<file path="config.mk">
export PLATFORM = ihp-sg13g2
export DESIGN_NAME = snoop_responder
export DESIGN_NICKNAME = d
export VERILOG_FILES = /design/src/rtl/snoop_responder_pkg.sv /design/src/rtl/snoop_lat_counter.sv /design/src/rtl/snoop_responder.sv
export SDC_FILE = /design/constraint.sdc
export NUM_CORES = 1
export LEC_CHECK = 0
export CORE_AREA = 18 18 81 84
export CTS_BUF_LIST = sg13g2_buf_4 sg13g2_buf_8
export DETAILED_ROUTE_END_ITERATION = 8
export DIE_AREA = 0 0 99 102
export DONT_BUFFER_PORTS = 1
export GPL_ROUTABILITY_DRIVEN = 0
export PLACE_DENSITY_LB_ADDON = 0.08
export SYNTH_ARGS = -nofsm -noshare
export SYNTH_HDL_FRONTEND = slang
export SYNTH_HIERARCHICAL = 1
export SYNTH_SLANG_ARGS = --single-unit
</file>
<file path="constraint.sdc">
create_clock -name clk -period 1.2 [get_ports clk]
set_input_delay 0.12 -clock clk [delete_from_list [all_inputs] [get_ports clk]]
set_output_delay 0.12 -clock clk [all_outputs]
set_load 0.01 [all_outputs]
</file>
<file path="src/rtl/snoop_responder_pkg.sv">
// Shared definitions for the snoop responder and the local cache controller.
// Holds the bus function codes, the MSI line-state codes and the responder FSM states.
// The FLUSH state exists only when SNOOP_WB_EN is defined.
package snoop_responder_pkg;

  // Bus function codes
  localparam logic [1:0] FuncPRead  = 2'b00;
  localparam logic [1:0] FuncPWrite = 2'b01;
  localparam logic [1:0] FuncBRead  = 2'b10;
  localparam logic [1:0] FuncBWrite = 2'b11;

  // MSI line-state codes
  localparam logic [1:0] StatExcl = 2'b11;
  localparam logic [1:0] StatShrd = 2'b10;
  localparam logic [1:0] StatInvl = 2'b00;

  // Width of the data-latency counter
  localparam int unsigned CntW = 4;

  typedef enum logic [2:0] {
    StIdle   = 3'd0,
    StLookup = 3'd1,
    StSupply = 3'd2,
`ifdef SNOOP_WB_EN
    StFlush  = 3'd3,
`endif
    StUpdate = 3'd4
  } snoop_state_e;

  // Only remote bus traffic is snooped; processor-side codes are ignored.
  function automatic logic is_bus_snoop(logic [1:0] func);
    return !(func == FuncPRead || func == FuncPWrite);
  endfunction

endpackage

</file>
<file path="src/rtl/snoop_lat_counter.sv">
// Loadable down-counter timing the data-array read latency.
// Ports:
//   clk, reset (async, active-low)
//   load     - load load_val (has priority over en)
//   load_val - start value
//   en       - count down by one; holds at zero, never wraps
//   done     - counter is zero
module snoop_lat_counter
  import snoop_responder_pkg::*;
(
  input  logic            clk,
  input  logic            reset,
  input  logic            load,
  input  logic [CntW-1:0] load_val,
  input  logic            en,
  output logic            done
);

  logic [CntW-1:0] cnt_q;

  always_ff @(posedge clk or negedge reset) begin
    if (!reset) begin
      cnt_q <= '0;
    end else if (load) begin
      cnt_q <= load_val;
    end else if (en && (cnt_q != '0)) begin
      cnt_q <= cnt_q - CntW'(1);
    end
  end

  assign done = (cnt_q == '0);

endmodule

</file>
<file path="src/rtl/snoop_responder.sv">
// Snoop responder: services b_read / b_write snoops from other caches against the
// local tag/state/data arrays, supplies hit lines cache-to-cache and downgrades MSI state.
// Ports:
//   clk, reset (async, active-low)
//   snoop_req/func/addr  - snoop bus request, held high by the requester
//   tag_rd, tag_addr     - tag lookup strobe and latched address
//   tag_hit, line_stat   - lookup result, sampled at the end of the tag_rd cycle
//   data_rd, data_oe     - data-array read and bus drive
//   snoop_hit            - local cache is supplying the line
//   snoop_ready          - one-cycle pulse, bus data valid
//   stat_we, stat_new    - line-state write strobe and new state
//   mem_wr, mem_cs       - write-back request (only with SNOOP_WB_EN, else tied 0)
//   mem_ready            - write-back completion
//   busy                 - responder not idle; stalls the local controller
// Define SNOOP_WB_EN to write excl lines back to memory while supplying them.
// All outputs decode registered state only.
module snoop_responder
  import snoop_responder_pkg::*;
#(
  parameter int unsigned ADDR_W   = 8,
  parameter int unsigned DATA_LAT = 2
) (
  input  logic              clk,
  input  logic              reset,
  input  logic              snoop_req,
  input  logic [1:0]        snoop_func,
  input  logic [ADDR_W-1:0] snoop_addr,
  output logic              tag_rd,
  output logic [ADDR_W-1:0] tag_addr,
  input  logic              tag_hit,
  input  logic [1:0]        line_stat,
  output logic              data_rd,
  output logic              data_oe,
  output logic              snoop_hit,
  output logic              snoop_ready,
  output logic              stat_we,
  output logic [1:0]        stat_new,
  output logic              mem_wr,
  output logic              mem_cs,
  input  logic              mem_ready,
  output logic              busy
);

  localparam logic [CntW-1:0] LatLoad = CntW'(DATA_LAT - 1);

  snoop_state_e      state_q, state_d;
  logic [1:0]        func_q, func_d;
  logic [ADDR_W-1:0] addr_q, addr_d;
  logic              armed_q, armed_d;
  logic              cnt_load, cnt_en, cnt_done;
  logic              flush_act;
`ifdef SNOOP_WB_EN
  logic              excl_q, excl_d;
`else
  logic              unused_mem_ready;
  assign unused_mem_ready = mem_ready;
`endif

  snoop_lat_counter u_lat_cnt (
    .clk      (clk),
    .reset    (reset),
    .load     (cnt_load),
    .load_val (LatLoad),
    .en       (cnt_en),
    .done     (cnt_done)
  );

  always_ff @(posedge clk or negedge reset) begin
    if (!reset) begin
      state_q <= StIdle;
      func_q  <= '0;
      addr_q  <= '0;
      armed_q <= 1'b1;
`ifdef SNOOP_WB_EN
      excl_q  <= 1'b0;
`endif
    end else begin
      state_q <= state_d;
      func_q  <= func_d;
      addr_q  <= addr_d;
      armed_q <= armed_d;
`ifdef SNOOP_WB_EN
      excl_q  <= excl_d;
`endif
    end
  end

  always_comb begin
    state_d  = state_q;
    func_d   = func_q;
    addr_d   = addr_q;
    // Re-arm once the requester drops its request, so a held request is serviced once.
    armed_d  = armed_q | ~snoop_req;
    cnt_load = 1'b0;
    cnt_en   = 1'b0;
`ifdef SNOOP_WB_EN
    excl_d   = excl_q;
`endif
    unique case (state_q)
      StIdle: begin
        if (snoop_req && armed_q && is_bus_snoop(snoop_func)) begin
          func_d  = snoop_func;
          addr_d  = snoop_addr;
          armed_d = 1'b0;
          state_d = StLookup;
        end
      end
      StLookup: begin
        if (tag_hit && (line_stat == StatExcl || line_stat == StatShrd)) begin
          if (func_q == FuncBRead) begin
            state_d  = StSupply;
            cnt_load = 1'b1;
`ifdef SNOOP_WB_EN
            excl_d   = (line_stat == StatExcl);
`endif
          end else begin
            state_d = StUpdate;
          end
        end else begin
          state_d = StIdle;
        end
      end
      StSupply: begin
        cnt_en = 1'b1;
        if (cnt_done) begin
`ifdef SNOOP_WB_EN
          state_d = excl_q ? StFlush : StUpdate;
`else
          state_d = StUpdate;
`endif
        end
      end
`ifdef SNOOP_WB_EN
      StFlush: begin
        if (mem_ready) begin
          state_d = StUpdate;
        end
      end
`endif
      StUpdate: state_d = StIdle;
      default:  state_d = StIdle;
    endcase
  end

  always_comb begin
    tag_rd      = 1'b0;
    data_rd     = 1'b0;
    data_oe     = 1'b0;
    snoop_hit   = 1'b0;
    snoop_ready = 1'b0;
    stat_we     = 1'b0;
    stat_new    = StatInvl;
    flush_act   = 1'b0;
    unique case (state_q)
      StLookup: tag_rd = 1'b1;
      StSupply: begin
        data_rd     = 1'b1;
        data_oe     = 1'b1;
        snoop_hit   = 1'b1;
        snoop_ready = cnt_done;
      end
`ifdef SNOOP_WB_EN
      StFlush: begin
        data_oe   = 1'b1;
        snoop_hit = 1'b1;
        flush_act = 1'b1;
      end
`endif
      StUpdate: begin
        stat_we  = 1'b1;
        stat_new = (func_q == FuncBRead) ? StatShrd : StatInvl;
      end
      default: ;
    endcase
  end

  assign tag_addr = addr_q;
  assign busy     = (state_q != StIdle);
  assign mem_wr   = flush_act;
  assign mem_cs   = flush_act;

endmodule

</file>
==> results.sh, run 1 <==
export IMPL_outcome="finished, final reports clean"
export IMPL_numCtsBuffers=5
export IMPL_portBuffers=0
export IMPL_fanout_violations=0
export IMPL_n_tap_cell=0
export IMPL_yosys_area_top_type="dfrbpq_1"
export IMPL_clock_skew_final_ps=6.02
export IMPL_cp_arrival_ps=1110
export IMPL_slew_headroom_pct=90.5
export IMPL_drt_first_pass_iters=4
export IMPL_final_nets=104
export IMPL_synth_area_leaders="dfrbpq_1 (58%), mux2_1 (9.5%), o21ai_1 (3.0%)"
export IMPL_syn_cell_area_mm2=0.00153
export IMPL_finalSetupTns_ps=0
export IMPL_min_period_ps=1050
export IMPL_cp_end_kind="flop"
export IMPL_ir_drop_uv=5380
export IMPL_grt_max_degree=19
export IMPL_die_width_um=99
export IMPL_seq_area_frac_synth_pct=57.8
export IMPL_h_tree_depth=2
export IMPL_antennaDiodeCount=0
export IMPL_critPathMaxFanout=8
export IMPL_antenna_found_initial=0
export IMPL_vias=508
export IMPL_hold_viol=0
export IMPL_synth_avg_cell_area_um2=20.1
export IMPL_layout_worst_path_cycle_share_pct=87.1
export IMPL_grt_usage_pct=3.77
export IMPL_die_y_um=102
export IMPL_clock_latency_ps=190
export IMPL_area_delta_synth_final_pct=6.54
export IMPL_rsz0062_at_grt="false"
export IMPL_post_cts_setup_buffer_count=0
export IMPL_yosys_most_used_dff="dfrbpq_1"
export IMPL_holdCritPathClass="input pin to async pin"
export IMPL_io_pins=36
export IMPL_synth_cells=76
export IMPL_utilization_pct=40.5
export IMPL_fill_cells=251
export IMPL_clock_root_buffer="buf_4"
export IMPL_cts_path_max_buffers=2
export IMPL_cts_tree="done"
export IMPL_coreArea_mm2=0.00401
export IMPL_drc=0
export IMPL_clk_pin_slew_ps=40
export IMPL_num_rows=17
export IMPL_maxCapViolations=0
export IMPL_grt_pass1_vias=550
export IMPL_multi_input_area_um2=548
export IMPL_criticalPathCategory="flop to flop"
export IMPL_finalPower_mw=1.88
export IMPL_synth_most_common_cell="dfrbpq_1"
export IMPL_crit_required_ps=1270
export IMPL_final_layout_size_suffix_gt1_share_pct=17.2
export IMPL_overflow=0
export IMPL_ant_nets=0
export IMPL_setup_viol=0
export IMPL_dp_hpwl_um=1900
export IMPL_cp_start_kind="flop"
export IMPL_drt_iter0_markers=33
export IMPL_grt_pass1_wl_um=3720
export IMPL_p_leak_nw=156
export IMPL_fmax_mhz=957
export IMPL_totalWireLength_um=2430
export IMPL_cts_sinks=18
export IMPL_ys_top_cells_by_count="dfrbpq_1 (18), mux2_1 (8), buf_1 (5), nor2_1 (5), o21ai_1 (5)"
export IMPL_yosys_warnings=4
export IMPL_cts_hold_buf=0
export IMPL_post_dp_cell_area_mm2=0.00154
export IMPL_post_cts_resized=0
export IMPL_initial_utilization_pct=38.1
export IMPL_seqCellArea_um2=882
export IMPL_synth_top_area_share_pct=57.8
export IMPL_synth_cell_types=26
export IMPL_worstMarginPinSlew_ps=239
export IMPL_wl_per_cell_um=27.9
export IMPL_p_per_area_mw_per_mm2=1160
export IMPL_post_route_cell_area_mm2=0.00163
export IMPL_avgViaCountPerCell=5.84
export IMPL_dieArea_mm2=0.0101
export IMPL_synth_seq_cells=18
export IMPL_maxSlewViolCount=0
==> state kept, by name, summed over array words and instances, names as in the netlist <==
register,cells
tag_addr,8
state_q,3
func_q,2
armed_q,1
u_lat_cnt/cnt_q,4
==> logic make-up after synthesis <==
logic type / count (synthesis) / share of synthesized area, %
flip-flops: 18 / 57.8
multiplexers: 10 / 12.1
other: 2 / 0.951
AO/OA/AOI/OAI: 8 / 5.11
AND/OR/NAND/NOR: 28 / 18.7
buffers and inverters: 10 / 5.35
==> worst max-delay path, cell delays in order (launching register included) <==
cell      delay (ps)
dfrbpq_1         210
or3_2            220
nor3_2           140
buf_2            180
mux2_1           180
==> layout make-up <==
cell class	instances	share of cell area (%)
flip-flops and latches	18	54.2
multi-input cells	46	33.7
clock buffers	5	4.46
tie cells	7	3.13
repair buffers	5	2.46
inverters	4	1.34
clock inverters	2	0.670
==> stage by stage <==
stage / hold WS [ps] / setup slack [ps] / cells
global placement: 225 / 163 / 80
floorplan: 217 / 220 / 81
global route: 14.7 / 91.7 / 87
finish: 27.9 / 155 / 87
CTS: 31.7 / 132 / 87
detailed placement: 229 / 144 / 80
==> worst paths after layout <==
kind,start,to,slack (ps),depth (start not counted)
worst max-delay path,state_q[0]$_DFFE_PN0P_,tag_addr[0]$_DFFE_PN0P_,150,4
worst min-delay path,reset,tag_addr[7]$_DFFE_PN0P_,30,0
worst max register to register,state_q[0]$_DFFE_PN0P_,tag_addr[0]$_DFFE_PN0P_,150,4
worst min register to register,armed_q$_DFF_PN1_,state_q[0]$_DFFE_PN0P_,280,1
max in group asynchronous,reset,tag_addr[4]$_DFFE_PN0P_,1140,0
min in group clk,snoop_func[1],state_q[0]$_DFFE_PN0P_,40,2
==> per-layer routing <==
metal / vias up / share of wire, % / global-route usage, % / wire length (um)
Metal5: - / 0 / 0 / 0
Metal4: 0 / 0.082 / 0 / 2
Metal3: 2 / 46 / 6.58 / 1120
Metal2: 222 / 54 / 8.65 / 1300
Metal1: 284 / - / - / -
==> cell usage in the layout (no fill, tap or decap), types with 2 or more instances in the layout <==
cell / n
dfrbpq_1: 18
mux2_1: 8
inv_1: 6
tielo: 6
nor2_1: 5
o21ai_1: 5
buf_4: 5
nand2_1: 3
and2_1: 3
buf_1: 3
or3_2: 2
nand4_1: 2
nor2b_1: 2
nor3_1: 2
nand3_1: 2
mux2_2: 2
buf_2: 2
nand2b_1: 2
==> power by group <==
| part | internal [mW] | total (mW) | switching, mW |
|---|---|---|---|
| sequential | 1.13 | 1.28 | 0.149 |
| clock | 0.158 | 0.294 | 0.136 |
| combinational | 0.185 | 0.306 | 0.121 |
| total | 1.47 | 1.88 | 0.406 |
No activity file was read; power rests on OpenSTA's default activity.
==> run 2, diff against run 1 <==
- CELL_PAD_IN_SITES_DETAIL_PLACEMENT: default -> 0
- CELL_PAD_IN_SITES_GLOBAL_PLACEMENT: default -> 1
==> results.sh, run 2 (synthesized netlist as in run 1, its figures left out) <==
export IMPL_outcome="finished, final reports clean"
export IMPL_area_delta_synth_final_pct=6.54
export IMPL_die_y_um=102
export IMPL_utilization_pct=40.5
export IMPL_crit_slowest_cell="dfrbpq_1"
export IMPL_critPathMaxFanout=8
export IMPL_cp_arrival_ps=1120
export IMPL_portBuffers=0
export IMPL_die_width_um=99
export IMPL_cp_end_kind="flop"
export IMPL_grt_pass1_vias=567
export IMPL_post_cts_resized=0
export IMPL_dieArea_mm2=0.0101
export IMPL_dp_cells=80
export IMPL_rsz0062_at_grt="false"
export IMPL_setup_viol=0
export IMPL_cp_start_kind="flop"
export IMPL_worstMarginPinSlew_ps=227
export IMPL_p_per_area_mw_per_mm2=1160
export IMPL_p_leak_nw=156
export IMPL_avgViaCountPerCell=5.94
export IMPL_clock_skew_final_ps=0.723
export IMPL_initial_utilization_pct=38.1
export IMPL_hold_viol=0
export IMPL_drc=0
export IMPL_n_tap_cell=0
export IMPL_post_cts_setup_buffer_count=0
export IMPL_ant_nets=0
export IMPL_antenna_found_initial=0
export IMPL_cts_sinks=18
export IMPL_cts_tree="done"
export IMPL_dp_hpwl_um=1900
export IMPL_final_cell_mix="dfrbpq_1 (18), mux2_1 (8), inv_1 (6), tielo (6)"
export IMPL_final_nets=104
export IMPL_mostFrequentLayoutCell="dfrbpq_1"
export IMPL_num_rows=17
export IMPL_cts_hold_buf=0
export IMPL_layout_worst_path_cycle_share_pct=87.3
export IMPL_fanout_violations=0
export IMPL_antennaDiodeCount=0
export IMPL_clock_root_buffer="buf_4"
export IMPL_criticalPathCategory="flop to flop"
export IMPL_post_dp_cell_area_mm2=0.00154
export IMPL_vias=517
export IMPL_maxSlewViolCount=0
export IMPL_wl_per_cell_um=29.5
export IMPL_clock_latency_ps=190
export IMPL_grt_pass1_wl_um=4030
export IMPL_grt_max_degree=19
export IMPL_timing_reg2reg_worst_path_depth=4
export IMPL_holdCritPathClass="input pin to async pin"
export IMPL_r2r_start="state_q[1]$_DFFE_PN0P_"
export IMPL_reg2reg_setup_slack_ps=150
export IMPL_clk_pin_slew_ps=40
export IMPL_min_period_ps=1050
export IMPL_totalWireLength_um=2570
export IMPL_h_tree_depth=2
export IMPL_cts_path_max_buffers=2
export IMPL_ir_drop_uv=6010
export IMPL_drt_iter0_markers=38
export IMPL_path_cells="or3_2 -> nor3_2 -> buf_2 -> mux2_1"
export IMPL_numCtsBuffers=5
export IMPL_coreArea_mm2=0.00401
export IMPL_largest_register_ffs=8
export IMPL_max_stage_delay_ps=220
export IMPL_finalSetupTns_ps=0
export IMPL_crit_required_ps=1270
export IMPL_layoutNonFillerInstCount=87
export IMPL_post_route_cell_area_mm2=0.00163
export IMPL_slew_headroom_pct=91.0
export IMPL_io_pins=36
export IMPL_grt_usage_pct=4.07
export IMPL_overflow=0
export IMPL_fmax_mhz=954
export IMPL_maxCapViolations=0
export IMPL_drt_first_pass_iters=4
export IMPL_final_layout_size_suffix_gt1_share_pct=17.2
export IMPL_rr_endpoint="tag_addr[0]$_DFFE_PN0P_"
## run 2: cell counts in the layout (fill, tap and decap cells not counted)
Identical to the previous run, type by type.
## run 2: area by class of cell
type                            instances  area [um^2]
Tie cell                                7         50.8
Clock inverter                          2         10.9
Inverter                                4         21.8
Clock buffer                            5         72.6
Multi-Input combinational cell         46          548
Fill cell                             251         2380
Timing Repair Buffer                    5         39.9
Sequential cell                        18          882
## run 2: worst max-delay path by stage
stage,start,endpoint,slack [ps]
after floorplan,state_q[1]$_DFFE_PN0P_,u_lat_cnt/cnt_q[2]$_DFFE_PN0P_,220
after global placement,state_q[1]$_DFFE_PN0P_,tag_addr[7]$_DFFE_PN0P_,160
after detailed placement,state_q[1]$_DFFE_PN0P_,tag_addr[7]$_DFFE_PN0P_,140
after CTS,state_q[1]$_DFFE_PN0P_,tag_addr[0]$_DFFE_PN0P_,130
after global routing,state_q[1]$_DFFE_PN0P_,tag_addr[0]$_DFFE_PN0P_,40
final,state_q[1]$_DFFE_PN0P_,tag_addr[0]$_DFFE_PN0P_,150
## run 2: routing by layer
metal   track usage (%)  wire [um]  up-vias  part of all wire [%]
Metal2             10.1       1440      230                    56
Metal1                -          -      281                     -
Metal5                0          0        -                     0
Metal3             6.39       1100        6                    43
Metal4            0.141         28        0                   1.1
## run 2: power breakdown
group          internal, mW  total (mW)  switching [mW]
combinational         0.185       0.311           0.126
clock                 0.158       0.301           0.143
sequential             1.13        1.28           0.148
## run 2: through the flow
stage	setup WS, ps	power (mW)	hold WS (ps)
after floorplan	220	1.53	217
after global placement	157	1.61	224
after detailed placement	141	1.61	227
after CTS	128	1.91	29.9
after global routing	36.0	2.00	9.92
final	152	1.89	27.4
## run 2: critical path: cells and delay by family, from the launching register on
family | cells | cell delay, ps
and+or+nand+nor | 2 | 350
buffers and inverters | 1 | 180
muxes | 1 | 180
DFF | 1 | 220
==> run 3, diff against run 2 <==
- GPL_TIMING_DRIVEN: default -> 0
- PLACE_DENSITY_LB_ADDON: 0.08 -> 0.1
- SETUP_SLACK_MARGIN: default -> 0.15
==> results.sh, run 3 (synthesized netlist as in run 1, its figures left out) <==
export IMPL_cp_start_kind="flop"
export IMPL_cp_end_kind="flop"
export IMPL_initial_utilization_pct=38.1
export IMPL_outcome="finished, final reports clean"
export IMPL_grt_pass1_wl_um=4020
export IMPL_cts_sinks=18
export IMPL_dr_wl_metal3_um=1320
export IMPL_drt_first_pass_iters=4
export IMPL_holdCritPathClass="input pin to async pin"
export IMPL_cpMostUsedCell="buf_1"
export IMPL_die_y_um=102
export IMPL_clock_root_buffer="buf_4"
export IMPL_overflow=0
export IMPL_clock_latency_ps=190
export IMPL_startpoint="state_q[2]$_DFFE_PN0P_"
export IMPL_antenna_found_initial=0
export IMPL_ir_drop_uv=4590
export IMPL_reg2reg_setup_slack_ps=180
export IMPL_grt_max_degree=19
export IMPL_grt_usage_pct=3.93
export IMPL_rsz0062_at_grt="true"
export IMPL_min_period_ps=1020
export IMPL_dp_worst_setup_slack_ps=-54.4
export IMPL_largest_register_ffs=8
export IMPL_io_pins=36
export IMPL_p_per_area_mw_per_mm2=1100
export IMPL_coreArea_mm2=0.00401
export IMPL_r2r_start="state_q[2]$_DFFE_PN0P_"
export IMPL_drt_iter0_markers=40
export IMPL_cts_hold_buf=0
export IMPL_power_frac_clock_pct=15.4
export IMPL_area_delta_synth_final_pct=15.1
export IMPL_ant_nets=0
export IMPL_num_rows=17
export IMPL_final_nets=116
export IMPL_path_cells="or3_2 -> nor3_2 -> buf_1 -> buf_1 -> mux2_2"
export IMPL_clk_pin_slew_ps=40
export IMPL_maxCapViolations=0
export IMPL_post_dp_cell_area_mm2=0.00157
export IMPL_finalSetupTns_ps=0
export IMPL_fmax_mhz=985
export IMPL_cts_path_max_buffers=2
export IMPL_crit_slowest_cell="or3_2"
export IMPL_layoutNonFillerInstCount=99
export IMPL_max_stage_delay_ps=220
export IMPL_antennaDiodeCount=0
export IMPL_p_int_mw=1.50
export IMPL_finalPower_mw=1.93
export IMPL_drc=0
export IMPL_setup_viol=0
export IMPL_final_cell_mix="dfrbpq_1 (16), buf_1 (13), mux2_1 (8)"
export IMPL_power_switching_mw=0.428
export IMPL_h_tree_depth=2
export IMPL_dp_cells=82
export IMPL_criticalPathCategory="flop to flop"
export IMPL_dieArea_mm2=0.0101
export IMPL_combPwrFrac_pct=18.1
export IMPL_portBuffers=0
export IMPL_power_frac_seq_pct=66.5
export IMPL_maxSlewViolCount=0
export IMPL_n_tap_cell=0
export IMPL_clock_skew_final_ps=2.90
export IMPL_route_metal4_wl_um=7
export IMPL_layout_worst_path_cycle_share_pct=84.6
export IMPL_critPathMaxFanout=4
export IMPL_wl_per_cell_um=26.5
export IMPL_crit_required_ps=1270
export IMPL_mostFrequentLayoutCell="dfrbpq_1"
export IMPL_worst_slack_ps=184
export IMPL_p_leak_nw=149
export IMPL_worstMarginPinSlew_ps=233
export IMPL_totalWireLength_um=2630
export IMPL_whs_ps=29.8
export IMPL_swShare_pct=22.1
export IMPL_cts_tree="done"
export IMPL_hold_viol=0
export IMPL_cp_arrival_ps=1090
export IMPL_dp_hpwl_um=1890
export IMPL_final_layout_size_suffix_gt1_share_pct=22.2
export IMPL_die_width_um=99
export IMPL_utilization_pct=43.8
export IMPL_post_route_cell_area_mm2=0.00176
export IMPL_grt_pass1_vias=591
export IMPL_slew_headroom_pct=90.7
export IMPL_drt_metal2_wl_um=1300
export IMPL_avgViaCountPerCell=5.74
export IMPL_vias=568
export IMPL_numCtsBuffers=5
export IMPL_fanout_violations=0
run 3: cell count changes in the layout (fill, tap and decap cells not counted), sizes merged:
cell  change
buf      +12
run 3: what timing repair did:
| item | 4_1_cts | 5_1_grt |
|---|---|---|
| setup buffers | 5 | 5 |
| setup endpoints to repair | 12 | 12 |
| pin swaps | 3 | 5 |
| resized for setup | 4 | 4 |
run 3: area by class of cell:
| type | count | area [um^2] |
|---|---|---|
| buffer | 6 | 59.9 |
| fill | 249 | 2250 |
| clock buffer | 5 | 72.6 |
| clock inverter | 2 | 10.9 |
| sequential | 18 | 885 |
| timing repair buffer | 11 | 99.8 |
| multi-input combinational | 46 | 553 |
| inverter | 4 | 23.6 |
| tie | 7 | 50.8 |
run 3: worst paths after layout:
kind,endpoint,cells past startpoint
max in group asynchronous,state_q[2]$_DFFE_PN0P_,0
min in group clk,armed_q$_DFF_PN1_,1
worst min-delay path,tag_addr[0]$_DFFE_PN0P_,0
worst max register to register,tag_addr[4]$_DFFE_PN0P_,5
worst min register to register,func_q[1]$_DFFE_PN0P_,1
worst max-delay path,tag_addr[4]$_DFFE_PN0P_,5
run 3: routing by layer:
metal   global-route usage (%)  part of all wire (%)
Metal2                    9.31                    49
Metal3                    6.65                    50
Metal4                       0                  0.27
Metal5                       0                     0
run 3: critical path, delay by kind of cell, from the launching register on:
family / cells / cell delay (ps)
multiplexers: 1 / 180
buffers and inverters: 2 / 170
flip-flops: 1 / 200
AND/OR/NAND/NOR: 2 / 350
run 3: power groups by stage:
stage / clock network (mW) / registers [mW] / logic, mW
final: 0.297 / 1.29 / 0.349
after CTS: 0.307 / 1.29 / 0.335
after floorplan: 0 / 1.25 / 0.283
after global routing: 0.336 / 1.31 / 0.386
after detailed placement: 0 / 1.29 / 0.326
after global placement: 0 / 1.30 / 0.319
